Note: the PDK is modified. The flow below ran on ASAP7 with modified .lib files, in which the cells' delays, pin capacitances and power were randomly rescaled. The results are therefore not those of the original ASAP7. The other PDK files (.lef, .gds, wire RC) are unchanged.

File: src/rtl/float_encoder_tx_pkg.sv
// Shared definitions for the float encoder: IEEE-754 binary32 class codes,
// field constants, FSM state type and a one-hot check helper.
package float_encoder_tx_pkg;

   localparam logic [4:0] t0 = 5'b00001;  // zero
   localparam logic [4:0] t1 = 5'b00010;  // normal
   localparam logic [4:0] t2 = 5'b00100;  // subnormal
   localparam logic [4:0] t3 = 5'b01000;  // infinity
   localparam logic [4:0] t4 = 5'b10000;  // NaN

   localparam logic [7:0]  EXP_MAX      = 8'hFF;
   localparam logic [7:0]  EXP_NORM_MIN = 8'h01;
   localparam logic [7:0]  EXP_NORM_MAX = 8'hFE;
   localparam logic [22:0] QNAN_MAN     = 23'h400000;

   typedef enum logic [1:0] {
      ST_IDLE  = 2'd0,
      ST_SHIFT = 2'd1,
      ST_DONE  = 2'd2
   } state_t;

   // x & (x-1) clears the lowest set bit; one-hot leaves nothing behind
   function automatic logic onehot5(input logic [4:0] code);
      return (code != 5'd0) && ((code & (code - 5'd1)) == 5'd0);
   endfunction

endpackage

File: src/rtl/float_encoder_tx_if.sv
// Request/response and serial-stream bundle of the float encoder.
interface float_encoder_tx_if;
   import float_encoder_tx_pkg::*;

   logic        start;
   logic [4:0]  type_in;
   logic        sign_in;
   logic [7:0]  exp_in;
   logic [22:0] man_in;
   logic        ready;
   logic [31:0] num_out;
   logic        bit_out;
   logic        bit_valid;
   logic        done;
   logic        err;

   modport master (
      output start, type_in, sign_in, exp_in, man_in,
      input  ready, num_out, bit_out, bit_valid, done, err
   );

   modport slave (
      input  start, type_in, sign_in, exp_in, man_in,
      output ready, num_out, bit_out, bit_valid, done, err
   );
endinterface

File: src/rtl/float_encoder_tx_compose.sv
// Combinational composer: builds a canonical binary32 word of the requested
// class from the sign/exponent/mantissa seeds and flags a valid class code.
module float_compose
   import float_encoder_tx_pkg::*;
(
   input  logic [4:0]  type_in,
   input  logic        sign_in,
   input  logic [7:0]  exp_in,
   input  logic [22:0] man_in,
   output logic [31:0] word,
   output logic        onehot_ok
);

   logic [7:0]  exp_s;
   logic [22:0] man_s;

   // Field selection per class; seeds are forced into the legal range of the class
   always_comb begin
      exp_s = 8'h00;
      man_s = 23'd0;
      case (type_in)
         t0: begin
            exp_s = 8'h00;
            man_s = 23'd0;
         end
         t1: begin
            if (exp_in < EXP_NORM_MIN) begin
               exp_s = EXP_NORM_MIN;
            end else if (exp_in > EXP_NORM_MAX) begin
               exp_s = EXP_NORM_MAX;
            end else begin
               exp_s = exp_in;
            end
            man_s = man_in;
         end
         t2: begin
            exp_s = 8'h00;
            man_s = (man_in == 23'd0) ? 23'd1 : man_in;
         end
         t3: begin
            exp_s = EXP_MAX;
            man_s = 23'd0;
         end
         t4: begin
            exp_s = EXP_MAX;
            man_s = (man_in == 23'd0) ? QNAN_MAN : man_in;
         end
         default: begin
            exp_s = 8'h00;
            man_s = 23'd0;
         end
      endcase
   end

   assign word      = {sign_in, exp_s, man_s};
   assign onehot_ok = onehot5(type_in);

endmodule

File: src/rtl/float_encoder_tx.sv
// Float encoder top: accepts a class request, latches the composed word and
// shifts it out MSB-first, followed by a one-cycle done pulse.
module float_encoder_tx
   import float_encoder_tx_pkg::*;
(
   input  logic            clk,
   input  logic            reset,
   float_encoder_tx_if.slave bus
);

   logic [31:0] word_s;
   logic        onehot_s;

   state_t      state_r;
   logic [4:0]  cnt_r;
   logic [31:0] shreg_r;
   logic [31:0] num_out_r;
   logic        bit_out_r;
   logic        bit_valid_r;
   logic        done_r;
   logic        err_r;
   logic        ready_r;

   float_compose u_compose (
      .type_in   (bus.type_in),
      .sign_in   (bus.sign_in),
      .exp_in    (bus.exp_in),
      .man_in    (bus.man_in),
      .word      (word_s),
      .onehot_ok (onehot_s)
   );

   // Control FSM, shift counter and serialiser with registered outputs
   always_ff @(posedge clk) begin
      if (reset) begin
         state_r     <= ST_IDLE;
         cnt_r       <= 5'd0;
         shreg_r     <= 32'd0;
         num_out_r   <= 32'd0;
         bit_out_r   <= 1'b0;
         bit_valid_r <= 1'b0;
         done_r      <= 1'b0;
         err_r       <= 1'b0;
         ready_r     <= 1'b1;
      end else begin
         done_r <= 1'b0;
         err_r  <= 1'b0;
         case (state_r)
            ST_IDLE: begin
               if (bus.start && onehot_s) begin
                  // MSB goes out immediately; the register keeps the remaining 31 bits
                  num_out_r   <= word_s;
                  shreg_r     <= {word_s[30:0], 1'b0};
                  bit_out_r   <= word_s[31];
                  bit_valid_r <= 1'b1;
                  ready_r     <= 1'b0;
                  cnt_r       <= 5'd0;
                  state_r     <= ST_SHIFT;
               end else if (bus.start) begin
                  err_r <= 1'b1;
               end else begin
                  state_r <= ST_IDLE;
               end
            end
            ST_SHIFT: begin
               if (cnt_r == 5'd31) begin
                  cnt_r       <= 5'd0;
                  bit_out_r   <= 1'b0;
                  bit_valid_r <= 1'b0;
                  done_r      <= 1'b1;
                  state_r     <= ST_DONE;
               end else begin
                  bit_out_r <= shreg_r[31];
                  shreg_r   <= {shreg_r[30:0], 1'b0};
                  cnt_r     <= cnt_r + 5'd1;
               end
            end
            ST_DONE: begin
               ready_r <= 1'b1;
               state_r <= ST_IDLE;
            end
            default: begin
               bit_valid_r <= 1'b0;
               bit_out_r   <= 1'b0;
               ready_r     <= 1'b1;
               cnt_r       <= 5'd0;
               state_r     <= ST_IDLE;
            end
         endcase
      end
   end

   assign bus.ready     = ready_r;
   assign bus.num_out   = num_out_r;
   assign bus.bit_out   = bit_out_r;
   assign bus.bit_valid = bit_valid_r;
   assign bus.done      = done_r;
   assign bus.err       = err_r;

endmodule

File: src/flat_wrapper.sv
// flat-port wrapper written by rule: the top's interface ports become plain ports
module float_encoder_tx_flat import float_encoder_tx_pkg::*;
  (clk, reset, bus_start, bus_type_in, bus_sign_in, bus_exp_in, bus_man_in, bus_ready, bus_num_out, bus_bit_out, bus_bit_valid, bus_done, bus_err);
  float_encoder_tx_if bus_i ();
  input  logic clk;
  input  logic reset;
  input wire logic [$bits(bus_i.start)-1:0] bus_start;
  input wire logic [$bits(bus_i.type_in)-1:0] bus_type_in;
  input wire logic [$bits(bus_i.sign_in)-1:0] bus_sign_in;
  input wire logic [$bits(bus_i.exp_in)-1:0] bus_exp_in;
  input wire logic [$bits(bus_i.man_in)-1:0] bus_man_in;
  output wire logic [$bits(bus_i.ready)-1:0] bus_ready;
  output wire logic [$bits(bus_i.num_out)-1:0] bus_num_out;
  output wire logic [$bits(bus_i.bit_out)-1:0] bus_bit_out;
  output wire logic [$bits(bus_i.bit_valid)-1:0] bus_bit_valid;
  output wire logic [$bits(bus_i.done)-1:0] bus_done;
  output wire logic [$bits(bus_i.err)-1:0] bus_err;
  assign bus_i.start = bus_start;
  assign bus_i.type_in = bus_type_in;
  assign bus_i.sign_in = bus_sign_in;
  assign bus_i.exp_in = bus_exp_in;
  assign bus_i.man_in = bus_man_in;
  assign bus_ready = bus_i.ready;
  assign bus_num_out = bus_i.num_out;
  assign bus_bit_out = bus_i.bit_out;
  assign bus_bit_valid = bus_i.bit_valid;
  assign bus_done = bus_i.done;
  assign bus_err = bus_i.err;
  float_encoder_tx u_core (.clk(clk), .reset(reset), .bus(bus_i));
endmodule
File: config.mk
export PLATFORM = asap7
export DESIGN_NAME = float_encoder_tx_flat
export DESIGN_NICKNAME = d
export VERILOG_FILES = /design/src/rtl/float_encoder_tx_pkg.sv /design/src/rtl/float_encoder_tx_if.sv /design/src/rtl/float_encoder_tx_compose.sv /design/src/rtl/float_encoder_tx.sv /design/src/flat_wrapper.sv
export SDC_FILE = /design/constraint.sdc
export NUM_CORES = 1
export LEC_CHECK = 0
export BUFFER_PORTS_ARGS = -buffer_cell BUFx4_ASAP7_75t_R
export CORE_UTILIZATION = 50
export CORNER = TC
export DETAILED_ROUTE_END_ITERATION = 12
export PLACE_DENSITY = 0.77
export SLEW_MARGIN = 20
export SYNTH_ARGS = -nofsm -noshare
export SYNTH_HDL_FRONTEND = slang
export SYNTH_SLANG_ARGS = --single-unit
export TC_NLDM_LIB_FILES = /design/modified/asap7sc7p5t_AO_RVT_TT_nldm_211120.lib /design/modified/asap7sc7p5t_INVBUF_RVT_TT_nldm_220122.lib /design/modified/asap7sc7p5t_OA_RVT_TT_nldm_211120.lib /design/modified/asap7sc7p5t_SIMPLE_RVT_TT_nldm_211120.lib /design/modified/asap7sc7p5t_SEQ_RVT_TT_nldm_220123.lib
File: constraint.sdc
# times in ps, capacitances in fF
create_clock -name clk -period 660 [get_ports clk]
set_clock_uncertainty 10 [all_clocks]
set_input_delay 33 -clock clk [delete_from_list [all_inputs] [get_ports clk]]
set_output_delay 33 -clock clk [all_outputs]
set_load 1 [all_outputs]
File: asap7_excerpts/config.mk
# Some lines of asap7/config.mk
# The design's config.mk overrides what is set with ?=.
export DONT_USE_CELLS          = *x1p*_ASAP7* *xp*_ASAP7*
export DONT_USE_CELLS          += SDF* ICG*
export IO_PLACER_H             ?= M4
export IO_PLACER_V             ?= M5
export MIN_ROUTING_LAYER       ?= M2
export MIN_CLK_ROUTING_LAYER   ?= M4
export MAX_ROUTING_LAYER       ?= M7
File: asap7_excerpts/tech.lef
# Some lines of asap7/lef/asap7_tech_1x_201209.lef
LAYER M1
  TYPE ROUTING ;
  DIRECTION VERTICAL ;
  PITCH 0.036 ;
  WIDTH 0.018 ;
END M1
LAYER M2
  TYPE ROUTING ;
  DIRECTION HORIZONTAL ;
  WIDTH 0.018 ;
  PITCH 0.045 0.036 ;
END M2
LAYER M3
  TYPE ROUTING ;
  DIRECTION VERTICAL ;
  PITCH 0.036 ;
  WIDTH 0.018 ;
END M3
LAYER M4
  TYPE ROUTING ;
  DIRECTION HORIZONTAL ;
  PITCH 0.048 ;
  WIDTH 0.024 ;
END M4
LAYER M5
  TYPE ROUTING ;
  DIRECTION VERTICAL ;
  PITCH 0.048 ;
  WIDTH 0.024 ;
END M5
LAYER M6
  TYPE ROUTING ;
  DIRECTION HORIZONTAL ;
  PITCH 0.064 ;
  WIDTH 0.032 ;
END M6
LAYER M7
  TYPE ROUTING ;
  DIRECTION VERTICAL ;
  PITCH 0.064 ;
  WIDTH 0.032 ;
  TYPE ROUTING ;
  DIRECTION VERTICAL ;
END M7
# Some lines of asap7/lef/asap7sc7p5t_28_R_1x_220121a.lef
SITE asap7sc7p5t
  CLASS CORE ;
  SIZE 0.054 BY 0.270 ;
END asap7sc7p5t
File: asap7_excerpts/setRC.tcl
# Some lines of asap7/setRC.tcl
# Resistance in kohm and capacitance in fF, per um of wire. Final timing uses extracted values instead.
set_layer_rc -layer M2 -resistance 4.62311E-02 -capacitance 1.84542E-01
set_layer_rc -layer M3 -resistance 3.63251E-02 -capacitance 1.53955E-01
set_layer_rc -layer M4 -resistance 2.03083E-02 -capacitance 1.89434E-01
set_layer_rc -layer M5 -resistance 1.93005E-02 -capacitance 1.71593E-01
set_layer_rc -layer M6 -resistance 1.18619E-02 -capacitance 1.76146E-01
set_layer_rc -layer M7 -resistance 1.25311E-02 -capacitance 1.47030E-01
set_wire_rc -signal -resistance 3.23151E-02 -capacitance 1.73323E-01
set_wire_rc -clock -resistance 5.13971E-02 -capacitance 1.44549E-01
File: asap7_excerpts/modified/cells.lib
/* modified .lib: these are not the original PDK's values */
/* Excerpt of the modified library that the flow read. Cells: for some kinds of gate, the type with
   the most total area after synthesis. Some cells of the worst setup path after layout are
   included. Some of that path's arcs have their delay table, with only the index points near the
   path's slews and loads. Where several tables fit an arc's edges, the slowest sets its delay;
   tables that set no delay on this path are left out. The other tables are samples, cut to their
   first index points. All files have the units and conditions of the first. Other cells, attributes
   and tables are omitted. */
/* /design/modified/asap7sc7p5t_AO_RVT_TT_nldm_211120.lib (modified) */
library (asap7sc7p5t_AO_RVT_TT_nldm_211120) {
  delay_model : table_lookup;
  capacitive_load_unit (1,ff);
  leakage_power_unit : "1pW";
  time_unit : "1ps";
  voltage_unit : "1V";
  nom_voltage : 0.7;
  lu_table_template (delay_template_7x7_x1) {
    variable_1 : input_net_transition;
    variable_2 : total_output_net_capacitance;
  }
  cell (AO221x1_ASAP7_75t_R) {
    area : 0.1458;
    leakage_power () {
      value : 58.035;
    }
    pin (Y) {
      direction : output;
      function : "(A1 * A2) + (B1 * B2) + (C)";
      max_capacitance : 46.08;
      timing () {
        related_pin : "A1";
        timing_sense : positive_unate;
        timing_type : combinational;
        cell_rise (delay_template_7x7_x1) {
          index_1 ("5, 10");
          index_2 ("0.72, 1.44");
          values ( \
            "16.5193, 18.9743", \
            "17.4488, 19.9017" \
          );
        }
      }
    }
    pin (A1) {
      direction : input;
      capacitance : 0.377528;
    }
    pin (A2) {
      direction : input;
      capacitance : 0.350085;
    }
    pin (B1) {
      direction : input;
      capacitance : 0.414269;
    }
    pin (B2) {
      direction : input;
      capacitance : 0.387963;
    }
    pin (C) {
      direction : input;
      capacitance : 0.385326;
    }
  }
}
/* /design/modified/asap7sc7p5t_INVBUF_RVT_TT_nldm_220122.lib (modified) */
library (asap7sc7p5t_INVBUF_RVT_TT_nldm_211120) {
  lu_table_template (delay_template_7x7_x1) {
    variable_1 : input_net_transition;
    variable_2 : total_output_net_capacitance;
  }
  power_lut_template (power_template_7x7_x1) {
    variable_1 : input_transition_time;
    variable_2 : total_output_net_capacitance;
  }
  cell (BUFx2_ASAP7_75t_R) {
    area : 0.0729;
    leakage_power () {
      value : 100.955;
    }
    pin (Y) {
      direction : output;
      function : "A";
      max_capacitance : 92.16;
      timing () {
        related_pin : "A";
        timing_sense : positive_unate;
        timing_type : combinational;
        cell_rise (delay_template_7x7_x1) {
          index_1 ("5, 10");
          index_2 ("1.44, 2.88");
          values ( \
            "11.6546, 13.9364", \
            "12.878, 15.1118" \
          );
        }
      }
      internal_power () {
        related_pin : "A";
        rise_power (power_template_7x7_x1) {
          index_1 ("5, 10");
          index_2 ("1.44, 2.88");
          values ( \
            "0.198124, 0.207599", \
            "0.193969, 0.202657" \
          );
        }
      }
    }
    pin (A) {
      direction : input;
      capacitance : 0.491537;
    }
  }
  cell (INVx1_ASAP7_75t_R) {
    area : 0.04374;
    leakage_power () {
      value : 43.485;
    }
    pin (Y) {
      direction : output;
      function : "!A";
      max_capacitance : 46.08;
      timing () {
        related_pin : "A";
        timing_sense : negative_unate;
        timing_type : combinational;
        cell_rise (delay_template_7x7_x1) {
          index_1 ("5, 10, 20");
          index_2 ("0.72, 1.44");
          values ( \
            "8.21951, 11.7111", \
            "10.3522, 13.8229", \
            "13.7959, 18.1696" \
          );
        }
      }
    }
    pin (A) {
      direction : input;
      capacitance : 0.440149;
    }
  }
}
/* /design/modified/asap7sc7p5t_OA_RVT_TT_nldm_211120.lib (modified) */
library (asap7sc7p5t_OA_RVT_TT_nldm_211120) {
  lu_table_template (delay_template_7x7_x1) {
    variable_1 : input_net_transition;
    variable_2 : total_output_net_capacitance;
  }
  cell (OA211x2_ASAP7_75t_R) {
    area : 0.11664;
    leakage_power () {
      value : 102.99;
    }
    pin (Y) {
      direction : output;
      function : "(A1 * B * C) + (A2 * B * C)";
      max_capacitance : 92.16;
      timing () {
        related_pin : "B";
        timing_sense : positive_unate;
        timing_type : combinational;
        when : "(A1 * !A2 * C)";
        cell_rise (delay_template_7x7_x1) {
          index_1 ("10, 20");
          index_2 ("1.44, 2.88, 5.76");
          values ( \
            "34.9179, 40.054, 48.6378", \
            "37.8837, 43.0173, 51.5927" \
          );
        }
      }
    }
    pin (A1) {
      direction : input;
      capacitance : 0.341664;
    }
    pin (A2) {
      direction : input;
      capacitance : 0.361836;
    }
    pin (B) {
      direction : input;
      capacitance : 0.275668;
    }
    pin (C) {
      direction : input;
      capacitance : 0.283118;
    }
  }
}
/* /design/modified/asap7sc7p5t_SIMPLE_RVT_TT_nldm_211120.lib (modified) */
library (asap7sc7p5t_SIMPLE_RVT_TT_nldm_211120) {
  lu_table_template (delay_template_7x7_x1) {
    variable_1 : input_net_transition;
    variable_2 : total_output_net_capacitance;
  }
  power_lut_template (power_template_7x7_x1) {
    variable_1 : input_transition_time;
    variable_2 : total_output_net_capacitance;
  }
  cell (AND3x1_ASAP7_75t_R) {
    area : 0.08748;
    leakage_power () {
      value : 55.418;
    }
    pin (Y) {
      direction : output;
      function : "(A * B * C)";
      max_capacitance : 46.08;
      timing () {
        related_pin : "A";
        timing_sense : positive_unate;
        timing_type : combinational;
        cell_rise (delay_template_7x7_x1) {
          index_1 ("5, 10, 20");
          index_2 ("0.72, 1.44");
          values ( \
            "15.5513, 18.2368", \
            "16.4713, 19.1904", \
            "18.5062, 21.1471" \
          );
        }
      }
    }
    pin (A) {
      direction : input;
      capacitance : 0.430521;
    }
    pin (B) {
      direction : input;
      capacitance : 0.403701;
    }
    pin (C) {
      direction : input;
      capacitance : 0.403172;
    }
  }
  cell (NAND2x1_ASAP7_75t_R) {
    area : 0.08748;
    leakage_power () {
      value : 71.1637;
    }
    pin (Y) {
      direction : output;
      function : "(!A) + (!B)";
      max_capacitance : 46.08;
      timing () {
        related_pin : "B";
        timing_sense : negative_unate;
        timing_type : combinational;
        cell_rise (delay_template_7x7_x1) {
          index_1 ("40, 80");
          index_2 ("5.76, 11.52");
          values ( \
            "43.4888, 67.1859", \
            "58.1178, 82.5645" \
          );
        }
      }
      internal_power () {
        related_pin : "B";
        rise_power (power_template_7x7_x1) {
          index_1 ("5, 10");
          index_2 ("0.72, 1.44, 2.88");
          values ( \
            "0.213285, 0.221769, 0.228641", \
            "0.204894, 0.211541, 0.21923" \
          );
        }
      }
    }
    pin (A) {
      direction : input;
      capacitance : 0.930772;
    }
    pin (B) {
      direction : input;
      capacitance : 0.930911;
    }
  }
  cell (NOR2x1_ASAP7_75t_R) {
    area : 0.08748;
    leakage_power () {
      value : 55.8027;
    }
    pin (Y) {
      direction : output;
      function : "(!A * !B)";
      max_capacitance : 46.08;
      timing () {
        related_pin : "A";
        timing_sense : negative_unate;
        timing_type : combinational;
        cell_rise (delay_template_7x7_x1) {
          index_1 ("5, 10, 20");
          index_2 ("0.72, 1.44");
          values ( \
            "7.12204, 9.27502", \
            "8.27587, 10.4459", \
            "10.1078, 12.5224" \
          );
        }
      }
    }
    pin (A) {
      direction : input;
      capacitance : 0.86117;
    }
    pin (B) {
      direction : input;
      capacitance : 0.874775;
    }
  }
  cell (OR2x2_ASAP7_75t_R) {
    area : 0.08748;
    pin (Y) {
      direction : output;
      function : "(A) + (B)";
      max_capacitance : 92.16;
      timing () {
        related_pin : "A";
        timing_sense : positive_unate;
        timing_type : combinational;
        cell_rise (delay_template_7x7_x1) {
          index_1 ("40, 80, 160, 320");
          index_2 ("1.44, 2.88, 5.76, 11.52, 23.04, 46.08");
          values ( \
            "33.4212, 37.2495, 44.0898, 57.1415, 82.8155, 133.978", \
            "42.621, 46.5811, 53.4821, 66.57, 92.2882, 143.493", \
            "55.2413, 59.5321, 66.6528, 79.7067, 105.382, 156.966", \
            "72.3117, 77.1158, 84.67, 97.8708, 123.267, 174.401" \
          );
        }
      }
    }
    pin (A) {
      direction : input;
      capacitance : 0.471247;
    }
    pin (B) {
      direction : input;
      capacitance : 0.484311;
    }
  }
  cell (OR3x1_ASAP7_75t_R) {
    area : 0.08748;
    leakage_power () {
      value : 49.3933;
    }
    pin (Y) {
      direction : output;
      function : "(A) + (B) + (C)";
      max_capacitance : 46.08;
    }
    pin (A) {
      direction : input;
      capacitance : 0.550103;
    }
    pin (B) {
      direction : input;
      capacitance : 0.514348;
    }
    pin (C) {
      direction : input;
      capacitance : 0.514614;
    }
  }
  cell (XOR2x2_ASAP7_75t_R) {
    area : 0.16038;
    leakage_power () {
      value : 229.723;
    }
    pin (Y) {
      direction : output;
      function : "(A * !B) + (!A * B)";
      max_capacitance : 92.16;
      timing () {
        related_pin : "A";
        timing_sense : positive_unate;
        timing_type : combinational;
        when : "!B";
        cell_rise (delay_template_7x7_x1) {
          index_1 ("5, 10");
          index_2 ("1.44, 2.88, 5.76");
          values ( \
            "15.2302, 17.8132, 22.24", \
            "16.0278, 18.609, 23.0357" \
          );
        }
      }
    }
    pin (A) {
      direction : input;
      capacitance : 0.745878;
    }
    pin (B) {
      direction : input;
      capacitance : 0.787345;
    }
  }
}
/* /design/modified/asap7sc7p5t_SEQ_RVT_TT_nldm_220123.lib (modified) */
library (asap7sc7p5t_SEQ_RVT_TT_nldm_220123) {
  lu_table_template (delay_template_7x7) {
    variable_1 : input_net_transition;
    variable_2 : total_output_net_capacitance;
  }
  power_lut_template (passive_power_template_7x1) {
    variable_1 : input_transition_time;
  }
  cell (DFFHQNx1_ASAP7_75t_R) {
    area : 0.2916;
    leakage_power () {
      value : 128.653;
    }
    pin (QN) {
      direction : output;
      function : "IQN";
      max_capacitance : 46.08;
      timing () {
        related_pin : "CLK";
        timing_sense : non_unate;
        timing_type : rising_edge;
        cell_fall (delay_template_7x7) {
          index_1 ("10, 20");
          index_2 ("2.88, 5.76, 11.52");
          values ( \
            "62.5036, 75.3031, 96.5484", \
            "65.8729, 78.6756, 99.9283" \
          );
        }
      }
    }
    pin (CLK) {
      direction : input;
      capacitance : 0.351305;
      internal_power () {
        when : "(!D * !QN)";
        fall_power (passive_power_template_7x1) {
          index_1 ("5, 10");
          values ( \
            "0.367256, 0.365059" \
          );
        }
      }
    }
    pin (D) {
      direction : input;
      capacitance : 0.413528;
    }
    ff (IQN,IQNN) {
      clocked_on : "CLK";
      next_state : "!D";
    }
  }
}
# results with the modified .lib
Yosys cells after proc, flatten, opt, wreduce, memory -nomap -nowiden --
Cells that the tools add are included.
Word-level totals: bits in registers 76, word-level logic and storage cells 70
Cells by class: $add $sub $neg 2, $lt $le $gt $ge 2, equality and inequality tests 11, muxes and demuxes 26, bitwise logic cells 4, reductions and logical operators 16
Operators with widths (count):
- $pmux 23 s3 | 1
- $mux 32 | 2
- $pmux 32 s2 | 1
- $mux 23 | 2
- $logic_not 23->1 | 1
- $mux 8 | 2
- $pmux 8 s2 | 1
- $pmux 5 s3 | 1
- $eq 5x5->1 const B | 2
- $mux 5 | 2
- $gt 8x8->1 const B | 1
- $lt 8x1->1 const B | 1
- $reduce_and 2->1 | 4
- $mux 1 | 7
- $mux 2 | 3
- $pmux 1 s3 | 2
- $reduce_and 3->1 | 2
- $add 5x1->5 const B | 1
- $and 5x5->5 | 1
- $eq 5x2->1 const B | 1
- $eq 5x3->1 const B | 1
- $eq 5x4->1 const B | 1
- $logic_not 5->1 | 1
- $reduce_bool 5->1 | 1
- 14 further kinds | 19

Logic depth before layout (Yosys ltp) --
depth after elaboration 7, depth in mapped cells 10, mapped depth without buffers 6

By module --
From an unflattened synthesis, not the netlist that was laid out.
Second synthesis, totals: cells, all modules 574, area total of the unflattened synthesis 65.566 sq um
By module, submodules not included:
- float_encoder_tx | instances 1, cells an instance 466, area each 54.558 sq um, seq. area each 21.870 sq um
- float_compose | instances 1, cells an instance 108, area each 11.008 sq um, seq. area each 0.000 sq um

Worst setup path before layout --
No wires, ideal clock.
path type reg-to-reg, start point reg u_core.cnt_r[0], end point reg u_core.shreg_r[28], data arrival time 297.7 ps, required time 645.4 ps, setup slack 347.7 ps, cell stages (with the launch flop) 10, period minus slack after synthesis 312.3 ps, cells stage by stage DFFHQNx1 > OR3x1 > OR3x2 > NAND2x2 > OA21x2 > BUFx6f > BUFx12f > NAND2x1 > OA211x2 > BUFx3
Between the ends: cells in the longest elaborated chain, start to end 3
Ends and longest elaborated chain:
- from (decl) | line float_encoder_tx.sv:15 | logic [4:0] cnt_r;
- from (signal assigned) | line float_encoder_tx.sv:75 | cnt_r <= cnt_r + 5'd1;
- $eq 5x5->1 | line float_encoder_tx.sv:66 | if (cnt_r == 5'd31) begin
- $ne 2x2->1 (no line)
- $reduce_and 3->1 (no line)
- to (signal assigned) | line float_encoder_tx.sv:53 | shreg_r <= {word_s[30:0], 1'b0};
- to (signal assigned) | line float_encoder_tx.sv:74 | shreg_r <= {shreg_r[30:0], 1'b0};
- to (decl) | line float_encoder_tx.sv:16 | logic [31:0] shreg_r;
No other way between the ends. A chain may end at the register's enable or synchronous reset.

Worst setup path in the final report --
start point reg u_core.state_r[1], end point reg u_core.num_out_r[22] (netlist: u_core.bus.num_out[22])
Between the ends: cells in the longest elaborated chain, start to end 2
Ends and longest elaborated chain:
- from (decl) | line float_encoder_tx.sv:14 | state_t state_r;
- from (signal assigned) | line float_encoder_tx.sv:36 | state_r <= ST_IDLE;
- from (signal assigned) | line float_encoder_tx.sv:58 | state_r <= ST_SHIFT;
- from (signal assigned) | line float_encoder_tx.sv:62 | state_r <= ST_IDLE;
- $logic_not 2->1 | line float_encoder_tx.sv:48 | case (state_r)
- $reduce_and 2->1 (no line)
- to (signal assigned) | line float_encoder_tx.sv:52 | num_out_r <= word_s;
- to (decl) | line float_encoder_tx.sv:17 | logic [31:0] num_out_r;
No other way between the ends.

Cells and area after synthesis, for the excerpt's cell types --
Instances and area:
- DFFHQNx1 | count 75, total area 21.870 sq um
- NAND2x1 | count 62, total area 5.424 sq um
- BUFx2 | count 65, total area 4.738 sq um
- INVx1 | count 92, total area 4.024 sq um
- OR3x1 | count 36, total area 3.149 sq um
- AO221x1 | count 21, total area 3.062 sq um
- AND3x1 | count 29, total area 2.537 sq um
- OA211x2 | count 20, total area 2.333 sq um
- NOR2x1 | count 10, total area 0.875 sq um
- OR2x2 | count 5, total area 0.437 sq um
- XOR2x2 | count 2, total area 0.321 sq um
- other types (20) | count 96, total area 10.687 sq um
- all cells | count 513, total area 59.457 sq um

Worst setup path after layout, arc by arc --
Loads are pin plus wire capacitance. Wire resistance can move a delay away from a plain table lookup.
Launch: path type reg-to-reg, clock arrival at the launching flip-flop 38.8 ps
Arc by arc:
- DFFHQNx1 | timing arc CLK to QN, transitions rise to fall, input wire delay 0.0 ps, slew at the input 12.9 ps, fanout 9, output load 6.08 fF, arc delay 77.0 ps
- NAND2x1 | timing arc B to Y, transitions fall to rise, input wire delay 1.0 ps, slew at the input 58.9 ps, fanout 11, output load 7.68 fF, arc delay 57.9 ps
- OR2x2 | timing arc A to Y, transitions rise to rise, input wire delay 0.4 ps, slew at the input 83.1 ps, fanout 46, output load 38.18 fF, arc delay 115.8 ps
- OR2x2 | timing arc A to Y, transitions rise to rise, input wire delay 17.2 ps, slew at the input 216.8 ps, fanout 1, output load 0.40 fF, arc delay 58.1 ps
- OA211x2 | timing arc B to Y, transitions rise to rise, input wire delay 0.0 ps, slew at the input 15.0 ps, fanout 1, output load 0.55 fF, arc delay 33.2 ps
End of the path: data arrival time 399.5 ps, required time 676.8 ps, setup slack 277.3 ps

# results with the modified .lib
==> flow_summary_export.csv <==
group,metric,value,unit
outcome,status,"completed",
worst_setup_path,crit_path_end_kind,"flop",
floorplan,core,117,µm²
sta,slew_headroom,31.8,%
final_layout,mostFrequentLayoutCells,"INVx1 (94), BUFx4 (85), DFFHQNx1 (75)",
clock_network,root_buffer,"BUFx4",
floorplan,die_x,12.9,µm
drt,wl_per_cell,1.81,µm
drt,vias,4271,
synthesis,ys_types,31,
synthesis,netlist.area_leader.share,36.8,%
drt,vias_per_cell,6.96,
sta,tns,0,ps
floorplan,num_io_pins,77,
clock_network,cts_tree,"done",
final_layout,antennaDiodeCount,0,
sta,hold_violations,0,
drt,drt_pass1_iterations,4,
synthesis,ys_top_cells_by_area,"DFFHQNx1 (37%), NAND2x1 (9.1%), BUFx2 (8.0%), INVx1 (6.8%), OR3x1 (5.3%)",
clock_network,cts_buffers,9,
drt,drcViolationCount,0,
pwr,p_per_area,3460,nW/µm²
worst_setup_path,required,677,ps
drt,wl,1110,µm
worst_setup_path,path_max_fanout,46,
clock_network,cts_buffer_depth,2,
clock_network,cts.reportedPaths.clkPinSlew,14,ps
clock_network,cts_sinks,75,
global_routing,grt_pass1_wl,1810,µm
worst_setup_path,crit_arrival,400,ps
final_layout,fin_util,56.1,%
global_routing,grtUsageTotal,8.27,%
hold_path,hp-class,"input pin to flop",
synthesis,synthFlopType,"DFFHQNx1",
floorplan,start_util,50.7,%
sta,max_freq,2610,MHz
global_routing,grt_overflow,0,
synthesis,syn_avg_cell_area,0.116,µm²
synthesis,synth-async-reset-ratio,0,%
final_layout,fin_area,65.7,µm²
floorplan,rows,40,
drt,ant_nets,0,
global_routing,grt_max_degree,62,
pwr,ir_drop,1380,µV
place,port_buffers,76,
worst_setup_path,ff2ff_setup_slack,277,ps
drt,drtIter0Drc,172,
run,drv_cap,0,
final_layout,area_growth,10.6,%
synthesis,netlist_area,59.5,µm²
sta,drv_slew,0,
final_layout,drive_above_1_share,24.9,%
worst_setup_path,start_kind,"flop",
synthesis,ys_warn_count,1,
sta,rsz0062_at_grt,"no",
sta,post-route-period-util,58.0,%
synthesis,yosysSeqAreaShare,36.8,%
final_layout,final_common_cell,"INVx1",
synthesis,synth_largest_area_cell,"DFFHQNx1",
pwr,p_leak,38.7,nW
clock_network,ctsHtreeMaxLevel,3,
sta,tightest_slew,218,ps
sta,setup_viol,0,
final_layout,nets,570,
sta,period_needed,383,ps
place,routabilityCongestion,0.519,
worst_setup_path,crit_type,"flop to flop",
clock_network,clkLatencyLatePin,39,ps
place,dpl_cell_area,64.0,µm²
clock_network,cts_resized,0,
synthesis,syn_nets,553,
synthesis,ys_ff_latch,75,
floorplan,die_area,167,µm²
floorplan,die_y,12.9,µm
global_routing,grt_pass1_vias,4009,
sta,fin_hold_ws,9.02,ps
final_layout,num-fill-cells,643,
synthesis,synth_cells,513,
place,hpwlAfterDp,802,µm
[synth_stat cells, types with 3 or more instances]
cell type	number
INVx1	92
DFFHQNx1	75
BUFx2	65
NAND2x1	62
OR3x1	36
AND3x1	29
AOI21x1	26
AO221x1	21
OA211x2	20
AO21x1	17
NOR2x1	10
OA21x2	9
OR4x1	8
BUFx3	6
OR5x1	6
OR2x2	5
AND4x1	4
AO32x1	3
NOR3x1	3
[metal layers]
metal / global-route usage (%) / up-vias / routed length [µm]
M1: - / 1700 / -
M2: 19.4 / 2215 / 425
M3: 15.4 / 280 / 509
M4: 2.60 / 74 / 115
M5: 3.35 / 2 / 62
M6: 0 / 0 / 0
M7: 0 / - / 0
[power breakdown]
group	internal (mW)	total (mW)	switching [mW]
sequential	0.0938	0.0977	0.00382
clock	0.0479	0.0836	0.0357
combinational	0.0233	0.0462	0.0228
total	0.165	0.227	0.0623
[final cells by class]
| type | count | area (µm²) | area share (%) |
|---|---|---|---|
| flip-flops and latches | 75 | 21.9 | 33.3 |
| clock inverters | 2 | 0.0875 | 0.133 |
| well taps | 80 | 2.33 | 3.55 |
| repair buffers | 79 | 8.00 | 12.2 |
| inverters | 92 | 4.02 | 6.12 |
| clock buffers | 13 | 1.53 | 2.33 |
| multi-input cells | 273 | 27.9 | 42.4 |
[critical path, stage by stage (launching register included)]
cell,delay (ps)
DFFHQNx1,77
NAND2x1,58
OR2x2,116
OR2x2,58
OA211x2,33
[final timing paths]
path                     start                     end  depth (start not counted)
max          u_core.state_r[1]  u_core.bus.num_out[22]                          4
min             bus_man_in[11]      u_core.shreg_r[12]                          3
max reg2reg  u_core.state_r[1]  u_core.bus.num_out[22]                          4
min reg2reg    u_core.cnt_r[4]         u_core.cnt_r[4]                          1
[per-stage QoR]
stage                     power [mW]  setup slack, ps  std cells
after detailed placement       0.146              271        598
after CTS                      0.229              287        614
final                          0.227              277        614
after global routing           0.236              270        614
after global placement         0.145              281        598
after floorplan                0.140              348        513
[cells by family after synthesis]
logic type	synth area share, %
AND/OR/NAND/NOR	26.0
buffers and inverters	16.3
XOR/XNOR	0.809
flip-flops	36.8
AO/OA/AOI/OAI	20.1
[what timing repair did]
item | CTS | global route
endpoints found under the hold margin | 1 | 0
hold buffers | 1 | 0
setup buffers | 0 | 0
[registers in the layout, summed over array words and instances, names as in the netlist]
signal,cells
u_core.shreg_r,31
u_core.bus.bit_out,1
u_core.cnt_r,5
u_core.bus.num_out,32
u_core.bus.ready,1
u_core.bus.err,1
u_core.bus.done,1
u_core.bus.bit_valid,1
u_core.state_r,2
Note: power is estimated with default switching activity, not from simulation.
